`src/rtl/trace_packetizer.sv`:
```
`default_nettype none
// +--------------------------------------------------------------------------+
// | Module   : trace_packetizer                                              |
// | Purpose  : captures per-cycle commit records into a FIFO and streams     |
// |            them as 9/13/17-byte big-endian packets on a valid/ready port |
// | Revision : 1.0                                                           |
// +--------------------------------------------------------------------------+
module trace_packetizer #(
  parameter int DEPTH = 8,
  parameter int AW    = 3
) (
  input  logic          clk,
  input  logic          reset,
  input  logic          cap_en,
  input  logic [31:0]   pc_in,
  input  logic [31:0]   instr_in,
  input  logic [31:0]   alu_result_in,
  input  logic [31:0]   write_data_in,
  input  logic          mem_write_in,
  input  logic          reg_write_in,
  input  logic [3:0]    flags_in,
  output logic [7:0]    tx_data,
  output logic          tx_valid,
  input  logic          tx_ready,
  output logic          tx_last,
  output logic [7:0]    drop_count,
  output logic [AW:0]   fifo_level,
  output logic          busy
);

  localparam int          c_PKT_W = 136;
  localparam logic [AW:0] c_DEPTH = (AW + 1)'(DEPTH);

  typedef enum logic [0:0] {
    S_IDLE = 1'b0,
    S_SEND = 1'b1
  } state_t;

  state_t             r_state;
  logic [c_PKT_W-1:0] r_mem [DEPTH];
  logic [AW-1:0]      r_wr_ptr;
  logic [AW-1:0]      r_rd_ptr;
  logic [AW:0]        r_count;
  logic               r_drop_pending;
  logic [c_PKT_W-1:0] r_pkt;
  logic [4:0]         r_idx;

  logic [c_PKT_W-1:0] w_head;
  logic [c_PKT_W-1:0] w_new_pkt;
  logic               w_accept;
  logic               w_pop;
  logic               w_push;
  logic               w_drop;
  logic [4:0]         w_last_idx;
  logic [4:0]         w_next_idx;

  // Records are stored already laid out as wire bytes: header, pc, instr, alu, wdata.
  assign w_new_pkt = {1'b1, r_drop_pending, mem_write_in, reg_write_in, flags_in,
                      pc_in, instr_in, alu_result_in, write_data_in};
  assign w_head    = r_mem[r_rd_ptr];

  assign w_accept   = tx_valid & tx_ready;
  assign w_pop      = (r_count != '0) & ((r_state == S_IDLE) | (w_accept & tx_last));
  assign w_push     = cap_en & ((r_count != c_DEPTH) | w_pop);
  assign w_drop     = cap_en & ~w_push;
  assign w_last_idx = r_pkt[133] ? 5'd16 : (r_pkt[132] ? 5'd12 : 5'd8);
  assign w_next_idx = r_idx + 5'd1;

  assign tx_valid   = (r_state == S_SEND);
  assign busy       = (r_state == S_SEND);
  assign fifo_level = r_count;

  function automatic logic [7:0] pkt_byte(input logic [c_PKT_W-1:0] pkt,
                                          input logic [4:0]         idx);
    logic [c_PKT_W-1:0] w_sh;
    w_sh = pkt << {idx, 3'b000};
    return w_sh[c_PKT_W-1 -: 8];
  endfunction

  always_ff @(posedge clk) begin
    if (reset && w_push) begin
      r_mem[r_wr_ptr] <= w_new_pkt;
    end
  end

  always_ff @(posedge clk) begin
    if (!reset) begin
      r_state        <= S_IDLE;
      r_wr_ptr       <= '0;
      r_rd_ptr       <= '0;
      r_count        <= '0;
      r_drop_pending <= 1'b0;
      drop_count     <= 8'h00;
      r_pkt          <= '0;
      r_idx          <= 5'd0;
      tx_data        <= 8'h00;
      tx_last        <= 1'b0;
    end else begin
      if (w_push) r_wr_ptr <= r_wr_ptr + 1'b1;
      if (w_pop)  r_rd_ptr <= r_rd_ptr + 1'b1;
      if (w_push && !w_pop)      r_count <= r_count + 1'b1;
      else if (!w_push && w_pop) r_count <= r_count - 1'b1;

      // A drop and an accepted push are mutually exclusive within one cycle.
      if (w_drop) begin
        r_drop_pending <= 1'b1;
        if (drop_count != 8'hFF) drop_count <= drop_count + 8'h01;
      end else if (w_push) begin
        r_drop_pending <= 1'b0;
      end

      if (w_pop) begin
        r_pkt   <= w_head;
        r_idx   <= 5'd0;
        tx_data <= w_head[c_PKT_W-1 -: 8];
        tx_last <= 1'b0;
        r_state <= S_SEND;
      end else if (w_accept) begin
        if (tx_last) begin
          tx_last <= 1'b0;
          r_state <= S_IDLE;
        end else begin
          r_idx   <= w_next_idx;
          tx_data <= pkt_byte(r_pkt, w_next_idx);
          tx_last <= (w_next_idx == w_last_idx);
        end
      end
    end
  end

endmodule
`default_nettype wire

```
`config.mk`:
```
export PLATFORM = ihp-sg13g2
export DESIGN_NAME = trace_packetizer
export DESIGN_NICKNAME = d
export VERILOG_FILES = /design/src/rtl/trace_packetizer.sv
export SDC_FILE = /design/constraint.sdc
export NUM_CORES = 1
export LEC_CHECK = 0
export BUFFER_PORTS_ARGS = -buffer_cell sg13g2_buf_2
export CAP_MARGIN = 0
export CORE_UTILIZATION = 65
export DETAILED_ROUTE_END_ITERATION = 16
export GPL_TIMING_DRIVEN = 0
export PLACE_DENSITY_LB_ADDON = 0.2
export REMOVE_ABC_BUFFERS = 1
export SLEW_MARGIN = 20
export SYNTH_ARGS = -nofsm -noshare
export SYNTH_HDL_FRONTEND = slang
export SYNTH_SLANG_ARGS = --single-unit
```
`constraint.sdc`:
```
create_clock -name clk -period 2.35 [get_ports clk]
set_input_delay 0.5875 -clock clk [delete_from_list [all_inputs] [get_ports clk]]
set_output_delay 0.5875 -clock clk [all_outputs]
set_load 0.005 [all_outputs]
```
==> key figures, run 1 <==
Routing
  • Router iterations before antenna repair: 6
  • Vias: 34600
  • # DRC: 0
  • Drt total wl: around 210000 µm
  • First-iteration detailed-routing DRC count: 2061
  • Antenna-violating nets left: 0
  • Vias per inst: 6.30
  • Wire length per cell: roughly 38 µm

Place
  • Dpl hpwl: about 150000 µm
  • Placed insts: 5281
  • Area post-placement: 114000 µm²
  • I/O Buffers: 160
  • Pre-CTS WS: -1040 ps
  • Routability Congestion: roughly 0.46

Power and ir drop
  • Sequential Power Share: 0.554
  • Tot Pwr: 64.9 mW
  • Power Dens Cells: 524 nW/µm²
  • Static leakage: 3360 nW
  • Max VDD drop: between 7 and 8 mV
  • Comb pwr share: 0.147
  • P_int: between 50 and 60 mW
  • Clock Power Share: 0.299
  • NetSw: 12.7 mW
  • Sw Ratio: 0.196

Timing
  • Final Hold Viols: 0
  • Worst setup margin: just under 50 ps
  • Setup violations, final: 0
  • Pins Over Slew Limit: 0
  • Clk_skew: 13.3 ps
  • Max-fanout violation count: 1
  • Hold WS: 291 ps
  • Fraction of the cycle the final worst path needs: 0.979
  • Post-layout min period: approximately 2300 ps
  • Fmax: 0.435 GHz
  • Worst slew margin: 0.794
  • Slew at the pin closest to its max-slew limit: about 520 ps

Global routing
  • Grt total ovfl: 0
  • Largest net degree at the start of global routing: 17
  • Vias in the first global route: approximately 37000
  • Overall routing resource usage: 0.136
  • First-pass GRT wire length: 301000 µm
  • Antenna violations before repair: 0

Clock tree
  • CTS buffer count: 206
  • CTS max path bufs: 4
  • Clock Sinks: 1253
  • CTS tree: done
  • H-tree levels: 5
  • Root buffer cell: buf_16
  • Cts hold-fix bufs: 0
  • Clock latency on the worst-skew pair: 410 ps
  • CTS clk-pin slew, worst paths: 20 ps

Logic synthesis
  • Post-synth top area cell: dfrbpq_1
  • Synthesis warning total: 1
  • Seq/Total Area, Yosys: 0.579
  • Largest cells by area after synthesis: dfrbpq_1 58%, mux2_1 21%, mux4_1 9.8%
  • Post-synthesis average cell area: about 27 µm²
  • Synthesized area: 106000 µm²
  • Synthesized flop and latch total: 1253
  • Top-area cell type share of the netlist area: 0.579
  • Gate Count Post-Synth: approximately 4000
  • Netlist cell types: 35
  • Synth Flop Type: dfrbpq_1

Final layout
  • # fillers: 5717
  • Share of cells above drive strength 1: 0.0926
  • Fin area: between 100000 and 150000 µm²
  • Layout Nets: 5632
  • # diodes: 0
  • P&R area growth vs syn: 16.7%
  • Finished Layout Cells: 5496

Floorplanning
  • Die area: 193000 µm²
  • # IOs: 161
  • Tap cells: 0
  • DIE WIDTH: around 440 µm
  • # rows: roughly 110
  • Die height: 439 µm
  • Core Area: 162000 µm²
  • Starting Density: 0.656

Worst setup path
  • Crit-path max FO: 8
  • R2R Setup Slk: 50 ps
  • Crit path launch type: flop
  • CP Class: flop to flop
  • Critical Path AT: 2580 ps
  • Crit end category: flop
  • WP data required: approximately 2600 ps

Outcome
  • Failing checks: max-fanout violations
  • Status: finished, violations left

Hold path
  • Type of the worst min-delay path: flop to flop

Run
  • Max Cap Viol: 0
-- registers in the layout (all words and copies together), names as in the netlist, named ones only --
name / cells
r_mem: 1080
r_pkt: 136
drop_count: 8
tx_data: 8
r_idx: 5
fifo_level: 4
r_rd_ptr: 3
r_wr_ptr: 3
busy: 1
r_drop_pending: 1
tx_last: 1
-- cell families after synthesis --
family          after synthesis  synth area share
mux                        1517             0.311
flops                      1253             0.579
xor+xnor                     16           0.00219
compound gates              250            0.0240
buf+inv                     484            0.0555
simple gates                392            0.0290
other cells                   1         0.0000684
-- synth_stat cells (2+ instances only) --
library cell,count
dfrbpq_1,1253
mux4_1,272
nand2_1,279
or2_1,2
or3_1,3
a221oi_1,37
nor2b_1,4
buf_2,98
nor2_1,45
nand4_1,14
nor4_1,5
nor3_1,12
buf_4,26
xor2_1,6
and2_1,6
xnor2_1,10
buf_1,218
nor3_2,2
nand3_1,7
and4_1,3
a21oi_1,154
buf_8,94
o21ai_1,28
nand2b_1,5
mux2_1,1245
inv_1,34
buf_16,14
a21o_1,10
a22oi_1,21
-- worst max-delay path, stage by stage (launching register included) --
cell and delay [ps]:
dfrbpq_1 290, nand2_2 180, nand4_1 150, nand2_1 150, nor4_2 190, buf_2 150
buf_1 200, buf_4 230, buf_2 230, buf_4 220, mux2_1 190
-- layout by cell type, fill, tap and decap left out, types with 4 or more instances in the layout --
cell type	synthesis	final
buf_4	26	21
mux4_1	272	272
buf_1	218	282
nand2_1	279	277
a21o_1	10	9
and2_1	6	6
mux2_1	1245	1245
nand3_1	7	7
o21ai_1	28	28
a22oi_1	21	21
a21oi_1	154	153
xnor2_1	10	10
nor4_1	5	4
nand4_1	14	14
dfrbpq_1	1253	1253
a221oi_1	37	37
nor3_1	12	12
tiehi	1	1253
nand2b_1	5	5
nor2_1	45	45
xor2_1	6	6
buf_16	14	209
buf_2	98	267
inv_1	34	34
-- final timing paths --
check / start / endpoint / cells after the start
worst max-delay path: tx_last$_SDFFE_PP0P_ / r_mem[7][97]$_DFFE_PP_ / 10
worst min-delay path: r_pkt[109]$_SDFFE_PN0P_ / r_pkt[109]$_SDFFE_PN0P_ / 2
worst max register to register: tx_last$_SDFFE_PP0P_ / r_mem[7][97]$_DFFE_PP_ / 10
worst min register to register: r_pkt[109]$_SDFFE_PN0P_ / r_pkt[109]$_SDFFE_PN0P_ / 2
-- cell type report --
type                       count  area (µm²)  share of cell area
tie                         1253        9090              0.0735
inverter                      34         185             0.00149
sequential                  1253       61400               0.496
multi-input combinational   2175       38800               0.314
timing repair buffer         571        4800              0.0388
clock buffer                 210        9500              0.0768
-- metal layers --
| layer | global-route usage | wire (µm) | vias to the layer above |
|---|---|---|---|
| Metal5 | 0 | 144 | - |
| Metal4 | 0.00404 | 6780 | 12 |
| Metal3 | 0.218 | 91000 | 833 |
| Metal2 | 0.333 | 109000 | 16400 |
| Metal1 | - | - | 17400 |
-- power by group through the flow --
stage / logic (mW) / registers, mW / clock network [mW]
finish: 9.52 / 35.9 / 19.4
global route: 10.3 / 36.2 / 20.1
CTS: 9.42 / 35.9 / 19.4
detailed placement: 9.27 / 36.1 / 0
global placement: 10.5 / 35.7 / 0
floorplan: 9.79 / 36.0 / 0
-- stage by stage --
step	TNS (ps)	utilization
2_1_floorplan	-5279390	-
6_report	0	0.765
3_5_place_dp	-383970	0.704
3_3_place_gp	-	0.686
5_1_grt	-404	0.765
4_1_cts	0	0.765
-- repair_timing --
item	CTS	global route
setup endpoints to repair	667	480
setup buffers	7	3
pin swaps	4	2
resized for setup	100	48
hold endpoints to repair	0	0
No activity file was read; power rests on OpenSTA's default activity.
==> inputs of run 2 (changes only) <==
--- a/config.mk
+++ b/config.mk
@@ -6,8 +6,8 @@
 export NUM_CORES = 1
 export LEC_CHECK = 0
 export BUFFER_PORTS_ARGS = -buffer_cell sg13g2_buf_2
-export CAP_MARGIN = 0
 export CORE_UTILIZATION = 65
+export CTS_BUF_LIST = sg13g2_buf_16
 export DETAILED_ROUTE_END_ITERATION = 16
 export GPL_TIMING_DRIVEN = 0
 export PLACE_DENSITY_LB_ADDON = 0.2
==> constraint.sdc (replaced) <==
create_clock -name clk -period 2.93 [get_ports clk]
set_input_delay 0.7325 -clock clk [delete_from_list [all_inputs] [get_ports clk]]
set_output_delay 0.7325 -clock clk [all_outputs]
set_load 0.005 [all_outputs]
==> run 2 against run 1 <==
Compared with the run above:
- clock power decreased by 20%
- count of clock-buffer cells in the layout decreased by 1
- largest power group unchanged
- design area decreased by 0.31%
- global-route usage about the same
- clock skew about the same
- via count about the same
- sequential cell count unchanged
- first-iteration DRC count decreased by 3.0%
- the run still ends with max-fanout violations unresolved
- final cell count about the same
==> key figures, run 2 (synthesized netlist as in run 1, its figures left out) <==
Power and ir drop
  • Tot Pwr: ~52 mW
  • Static leakage: 3360 nW
  • Power Dens Cells: 421 nW/µm²
  • Max VDD drop: 6.00 mV

Floorplanning
  • Die height: 439 µm
  • # IOs: 161
  • Core Area: about 160000 µm²
  • Die area: 193000 µm²
  • # rows: 106
  • Tap cells: 0
  • Starting Density: 0.656
  • DIE WIDTH: 439 µm

Final layout
  • Largest Register: r_mem
  • Share of cells above drive strength 1: 0.0706
  • Layout Nets: 5629
  • Finished Core Util: 0.763
  • Register area: 61400 µm²
  • Finished Layout Cells: 5493
  • Most frequent cells in the layout: 1253 x dfrbpq_1, 1253 x tiehi, 1245 x mux2_1
  • Top Registers: r_mem: 1080 flops, r_pkt: 136 flops
  • Max reg flops: 1080
  • # fillers: ~5800
  • P&R area growth vs syn: 16.3%
  • Multi-input gate area: 38800 µm²
  • # diodes: 0

Clock tree
  • Clock Sinks: 1253
  • H-tree levels: 5
  • Clock latency on the worst-skew pair: 410 ps
  • CTS buffer count: 206
  • Root buffer cell: buf_16
  • Cts hold-fix bufs: 0
  • CTS clk-pin slew, worst paths: roughly 20 ps
  • CTS max path bufs: 4
  • CTS tree: done

Timing
  • Setup violations, final: 0
  • Worst setup margin: 116 ps
  • Fraction of the cycle the final worst path needs: 0.960
  • Slew at the pin closest to its max-slew limit: 521 ps
  • Clk_skew: 13.6 ps
  • Hold WS: 291 ps
  • Final Hold Viols: 0
  • Pins Over Slew Limit: 0
  • Unrepaired setup endpoints after global routing: false
  • Post-layout min period: 2810 ps
  • Worst slew margin: 0.792
  • Max-fanout violation count: 1
  • Fmax: 0.355 GHz

Place
  • Pre-CTS WS: -601 ps
  • Dpl hpwl: 149000 µm
  • I/O Buffers: 160
  • Placed insts: 5281
  • Routability Congestion: 0.464

Hold path
  • Type of the worst min-delay path: flop to flop
  • Hold Path Origin: r_pkt[109]$_SDFFE_PN0P_

Routing
  • Wire length per cell: 37.4 µm
  • Drt total wl: around 210000 µm
  • Antenna-violating nets left: 0
  • Vias: 34600
  • Router iterations before antenna repair: 5
  • First-iteration detailed-routing DRC count: 2000
  • # DRC: 0
  • WL Metal2: 108000 µm
  • Metal3 wire len: 90800 µm
  • WL Metal4: 6610 µm
  • Vias per inst: 6.31

Worst setup path
  • Crit-path max cell delay: between 300 and 400 ps
  • WP data required: 3210 ps
  • Crit end category: flop
  • Critical Path AT: approximately 3100 ps
  • Largest delay share family, worst path: buffers and inverters
  • Crit path launch type: primary input
  • CP Cell Sequence: buf_2 -> buf_1 -> buf_1 -> nand2_1 -> nor4_2 -> buf_1 -> buf_1 -> buf_1 -> buf_2 -> mux2_1
  • Reg-to-Reg Start: fifo_level[0]$_SDFFE_PN0P_
  • CP Class: primary input to flop
  • Crit. Startpoint: cap_en
  • Slowest cell on crit path: buf_1
  • Most common cell on crit path: buf_1
  • Crit-path max FO: 8
  • Crit path buffers/inverters: 7

Global routing
  • Largest net degree at the start of global routing: 17
  • Antenna violations before repair: 0
  • First-pass GRT wire length: 301000 µm
  • Grt total ovfl: 0
  • Overall routing resource usage: 0.136
  • Vias in the first global route: around 37000

Run
  • Max Cap Viol: 0

Outcome
  • Failing checks: max-fanout violations
  • Status: finished, violations left
-- run 2: cell count changes in the layout (fill, tap and decap cells not counted), sizes merged --
cell  before  now
buf      781  777
inv       34   35
-- run 2: worst register-to-register path: stages (launching register included) --
cell and delay (ps):
dfrbpq_1 200, buf_1 190, nor3_2 100, nand4_1 110, nand2_1 120, nor4_2 340
buf_1 270, buf_1 360, buf_1 390, buf_2 300, mux2_1 210
-- run 2: path summary, 6_finish.rpt --
kind	to	cells after the start	slack [ps]
hold / removal	r_pkt[109]$_SDFFE_PN0P_	2	290
hold reg to reg	r_pkt[109]$_SDFFE_PN0P_	2	290
setup reg to reg	r_mem[7][97]$_DFFE_PP_	10	220
setup / recovery	r_mem[7][97]$_DFFE_PP_	10	120
-- run 2: area by class of cell --
class / instances / share of cell area
sequential: 1253 / 0.497
multi-input combinational: 2175 / 0.315
clock buffer: 209 / 0.0768
tie: 1253 / 0.0737
timing repair buffer: 568 / 0.0360
inverter: 34 / 0.00150
clock inverter: 1 / 0.0000882
-- run 2: through the flow --
stage	instance area [µm²]	TNS [ps]
after floorplan	109000	-4720780
after global placement	111000	-
after detailed placement	114000	-72820
after CTS	123000	0
after global routing	123000	0
final	123000	0
-- run 2: metal layers --
metal   up-vias  part of all wire  track usage
Metal1    17400                 -            -
Metal2    16500              0.53        0.332
Metal3      802              0.44        0.217
Metal4       12             0.032      0.00408
Metal5        -           0.00038            0
-- run 2: where the power goes --
| part | total [mW] | internal [mW] | switching, mW |
|---|---|---|---|
| clock network | 15.6 | 10.4 | 5.19 |
| logic | 7.58 | 3.82 | 3.75 |
| registers | 28.8 | 27.6 | 1.22 |
-- run 2: timing repair --
| action | in CTS | in global routing |
|---|---|---|
| gates resized for setup | 1 | 12 |
| pin swaps | 0 | 2 |
| setup buffers | 0 | 2 |
| setup endpoints to repair | 8 | 121 |
==> inputs of run 3 (changes only) <==
--- a/config.mk
+++ b/config.mk
@@ -6,7 +6,11 @@
 export NUM_CORES = 1
 export LEC_CHECK = 0
 export BUFFER_PORTS_ARGS = -buffer_cell sg13g2_buf_2
-export CORE_UTILIZATION = 65
+export CAP_MARGIN = 40
+export CELL_PAD_IN_SITES_DETAIL_PLACEMENT = 0
+export CELL_PAD_IN_SITES_GLOBAL_PLACEMENT = 2
+export CORE_ASPECT_RATIO = 1.5
+export CORE_UTILIZATION = 51
 export CTS_BUF_LIST = sg13g2_buf_16
 export DETAILED_ROUTE_END_ITERATION = 16
 export GPL_TIMING_DRIVEN = 0
==> run 3 against run 2 <==
Compared with the run above:
- the run still ends with max-fanout violations unresolved
- core utilization decreased by 17 points
- first-iteration DRC count decreased by 23%
- register-to-register slack improved by 20 ps
- die area increased by 25%
- setup slack improved by 120 ps
- worst hold slack improved by 2.8 ps
- count of clock-buffer cells in the layout unchanged
- wire length increased by 2.2%
- sequential cell count unchanged
- clock skew decreased by 3.8 ps
- clock power about the same
- final cell count increased by 0.13%
- critical endpoint is now r_mem[3][134]$_DFFE_PP_
- highest routed layer unchanged
==> key figures, run 3 (synthesized netlist as in run 1, its figures left out) <==
Power and ir drop
  • Max VDD drop: 8.04 mV
  • Power Dens Cells: 422 nW/µm²
  • Static leakage: 6060 nW
  • Tot Pwr: approximately 52 mW

Global routing
  • First-pass GRT wire length: 305000 µm
  • Vias in the first global route: about 36000
  • Antenna violations before repair: 2
  • Overall routing resource usage: 0.111
  • Largest net degree at the start of global routing: 17
  • Grt total ovfl: 0

Place
  • Area post-placement: between 100000 and 150000 µm²
  • Pre-CTS WS: -401 ps
  • Routability Congestion: ~0.46
  • I/O Buffers: 160
  • Dpl hpwl: 155000 µm

Floorplanning
  • Die area: 242000 µm²
  • DIE WIDTH: 407 µm
  • # IOs: 161
  • # rows: around 150
  • Die height: between 500 and 600 µm
  • Core Area: 207000 µm²
  • Tap cells: 0
  • Starting Density: 0.513

Timing
  • Fraction of the cycle the final worst path needs: 0.920
  • Worst slew margin: 0.789
  • Fmax: 0.371 GHz
  • Clk_skew: around 10 ps
  • Slew at the pin closest to its max-slew limit: 528 ps
  • Pins Over Slew Limit: 0
  • Worst setup margin: 233 ps
  • Post-layout min period: 2700 ps
  • Setup violations, final: 0
  • Final Hold Viols: 0
  • Max-fanout violation count: 1
  • Unrepaired setup endpoints after global routing: false

Routing
  • Vias: ~33000
  • Wire length per cell: 38.2 µm
  • # DRC: 0
  • Drt total wl: 210000 µm
  • WL Metal4: roughly 3500 µm
  • Metal3 wire len: around 95000 µm
  • WL Metal2: 112000 µm
  • Router iterations before antenna repair: 5
  • First-iteration detailed-routing DRC count: between 1500 and 2000
  • Vias per inst: 6.05
  • Antenna-violating nets left: 0

Final layout
  • Fin area: 123000 µm²
  • # fillers: 9808
  • Largest Register: r_mem
  • Multi-input gate area: just under 40000 µm²
  • Register area: 61400 µm²
  • Most frequent cells in the layout: 1253 x dfrbpq_1, 1253 x tiehi, 1245 x mux2_1
  • P&R area growth vs syn: 16.4%
  • Layout Nets: between 5000 and 6000
  • Top Registers: r_mem: 1080 flops, r_pkt: 136 flops
  • Max reg flops: about 1100
  • Share of cells above drive strength 1: 0.0709
  • Finished Core Util: 0.597

Clock tree
  • Clock Sinks: ~1300
  • CTS buffer count: 206
  • Root buffer cell: buf_16
  • Post-CTS setup buffers: 0
  • CTS max path bufs: 4
  • H-tree levels: 5
  • CTS clk-pin slew, worst paths: 20 ps
  • CTS tree: done
  • Clock latency on the worst-skew pair: 420 ps

Worst setup path
  • Crit-path max FO: 8
  • Crit end category: flop
  • CP Class: primary input to flop
  • WP data required: 3230 ps
  • Critical Path AT: 3000 ps
  • Crit path launch type: primary input

Outcome
  • Status: finished, violations left
  • Failing checks: max-fanout violations

Hold path
  • Type of the worst min-delay path: flop to flop

Run
  • Max Cap Viol: 0
==> run 3: cell count changes in the layout (fill, tap and decap cells not counted) <==
cell and delta:
buf_1 +4, antennanp +1, nor2_1 -1, nor4_1 +1, nor2_2 +1, nor4_2 -1
buf_2 +3, buf_4 -1
==> run 3: path summary, 6_finish.rpt <==
check                                  start                 endpoint  slack [ps]  depth (start not counted)
setup reg to reg  fifo_level[0]$_SDFFE_PN0P_   r_mem[0][17]$_DFFE_PP_         240                         11
setup / recovery                    tx_ready  r_mem[3][134]$_DFFE_PP_         230                         10
hold reg to reg       r_pkt[51]$_SDFFE_PN0P_   r_pkt[51]$_SDFFE_PN0P_         290                          2
hold / removal        r_pkt[51]$_SDFFE_PN0P_   r_pkt[51]$_SDFFE_PN0P_         290                          2
==> run 3: timing repair <==
| item | CTS | global route |
|---|---|---|
| gates resized for setup | 3 | 13 |
| endpoints found under the setup margin | 17 | 119 |
| hold buffers | 0 | 0 |
| pin swaps | 0 | 0 |
==> run 3: cell type report <==
| class | instances | share of cell area |
|---|---|---|
| Clock buffer | 209 | 0.0768 |
| Clock inverter | 1 | 0.0000882 |
| Sequential cell | 1253 | 0.497 |
| Tie cell | 1253 | 0.0737 |
| Multi-Input combinational cell | 2175 | 0.314 |
| Timing Repair Buffer | 574 | 0.0363 |
| Antenna cell | 1 | 0.0000441 |
| Inverter | 34 | 0.00150 |
==> run 3: per-stage QoR <==
step,hold slack (ps),std cells,setup TNS (ps)
floorplan,266,4715,-4720780
global placement,282,4875,-
detailed placement,288,5289,-63180
CTS,295,5499,0
global route,305,5500,0
finish,293,5500,0
==> run 3: power by group <==
group          switching [mW]  internal, mW
combinational            3.77          3.84
clock                    5.27          10.4
sequential               1.17          27.6
==> run 3: layer usage <==
layer,part of all wire,vias to the layer above,track usage
Metal1,-,17400,-
Metal2,0.53,15500,0.269
Metal3,0.45,351,0.182
Metal4,0.017,4,0.00233
Metal5,0.00012,-,0
==> run 3: worst max-delay path, stage by stage <==
cell and delay (ps):
buf_2 70, nand2_2 120, nand4_1 150, nand4_1 190, nor2_2 240, buf_1 240, buf_1 270, buf_1 340
buf_1 390, mux2_1 240
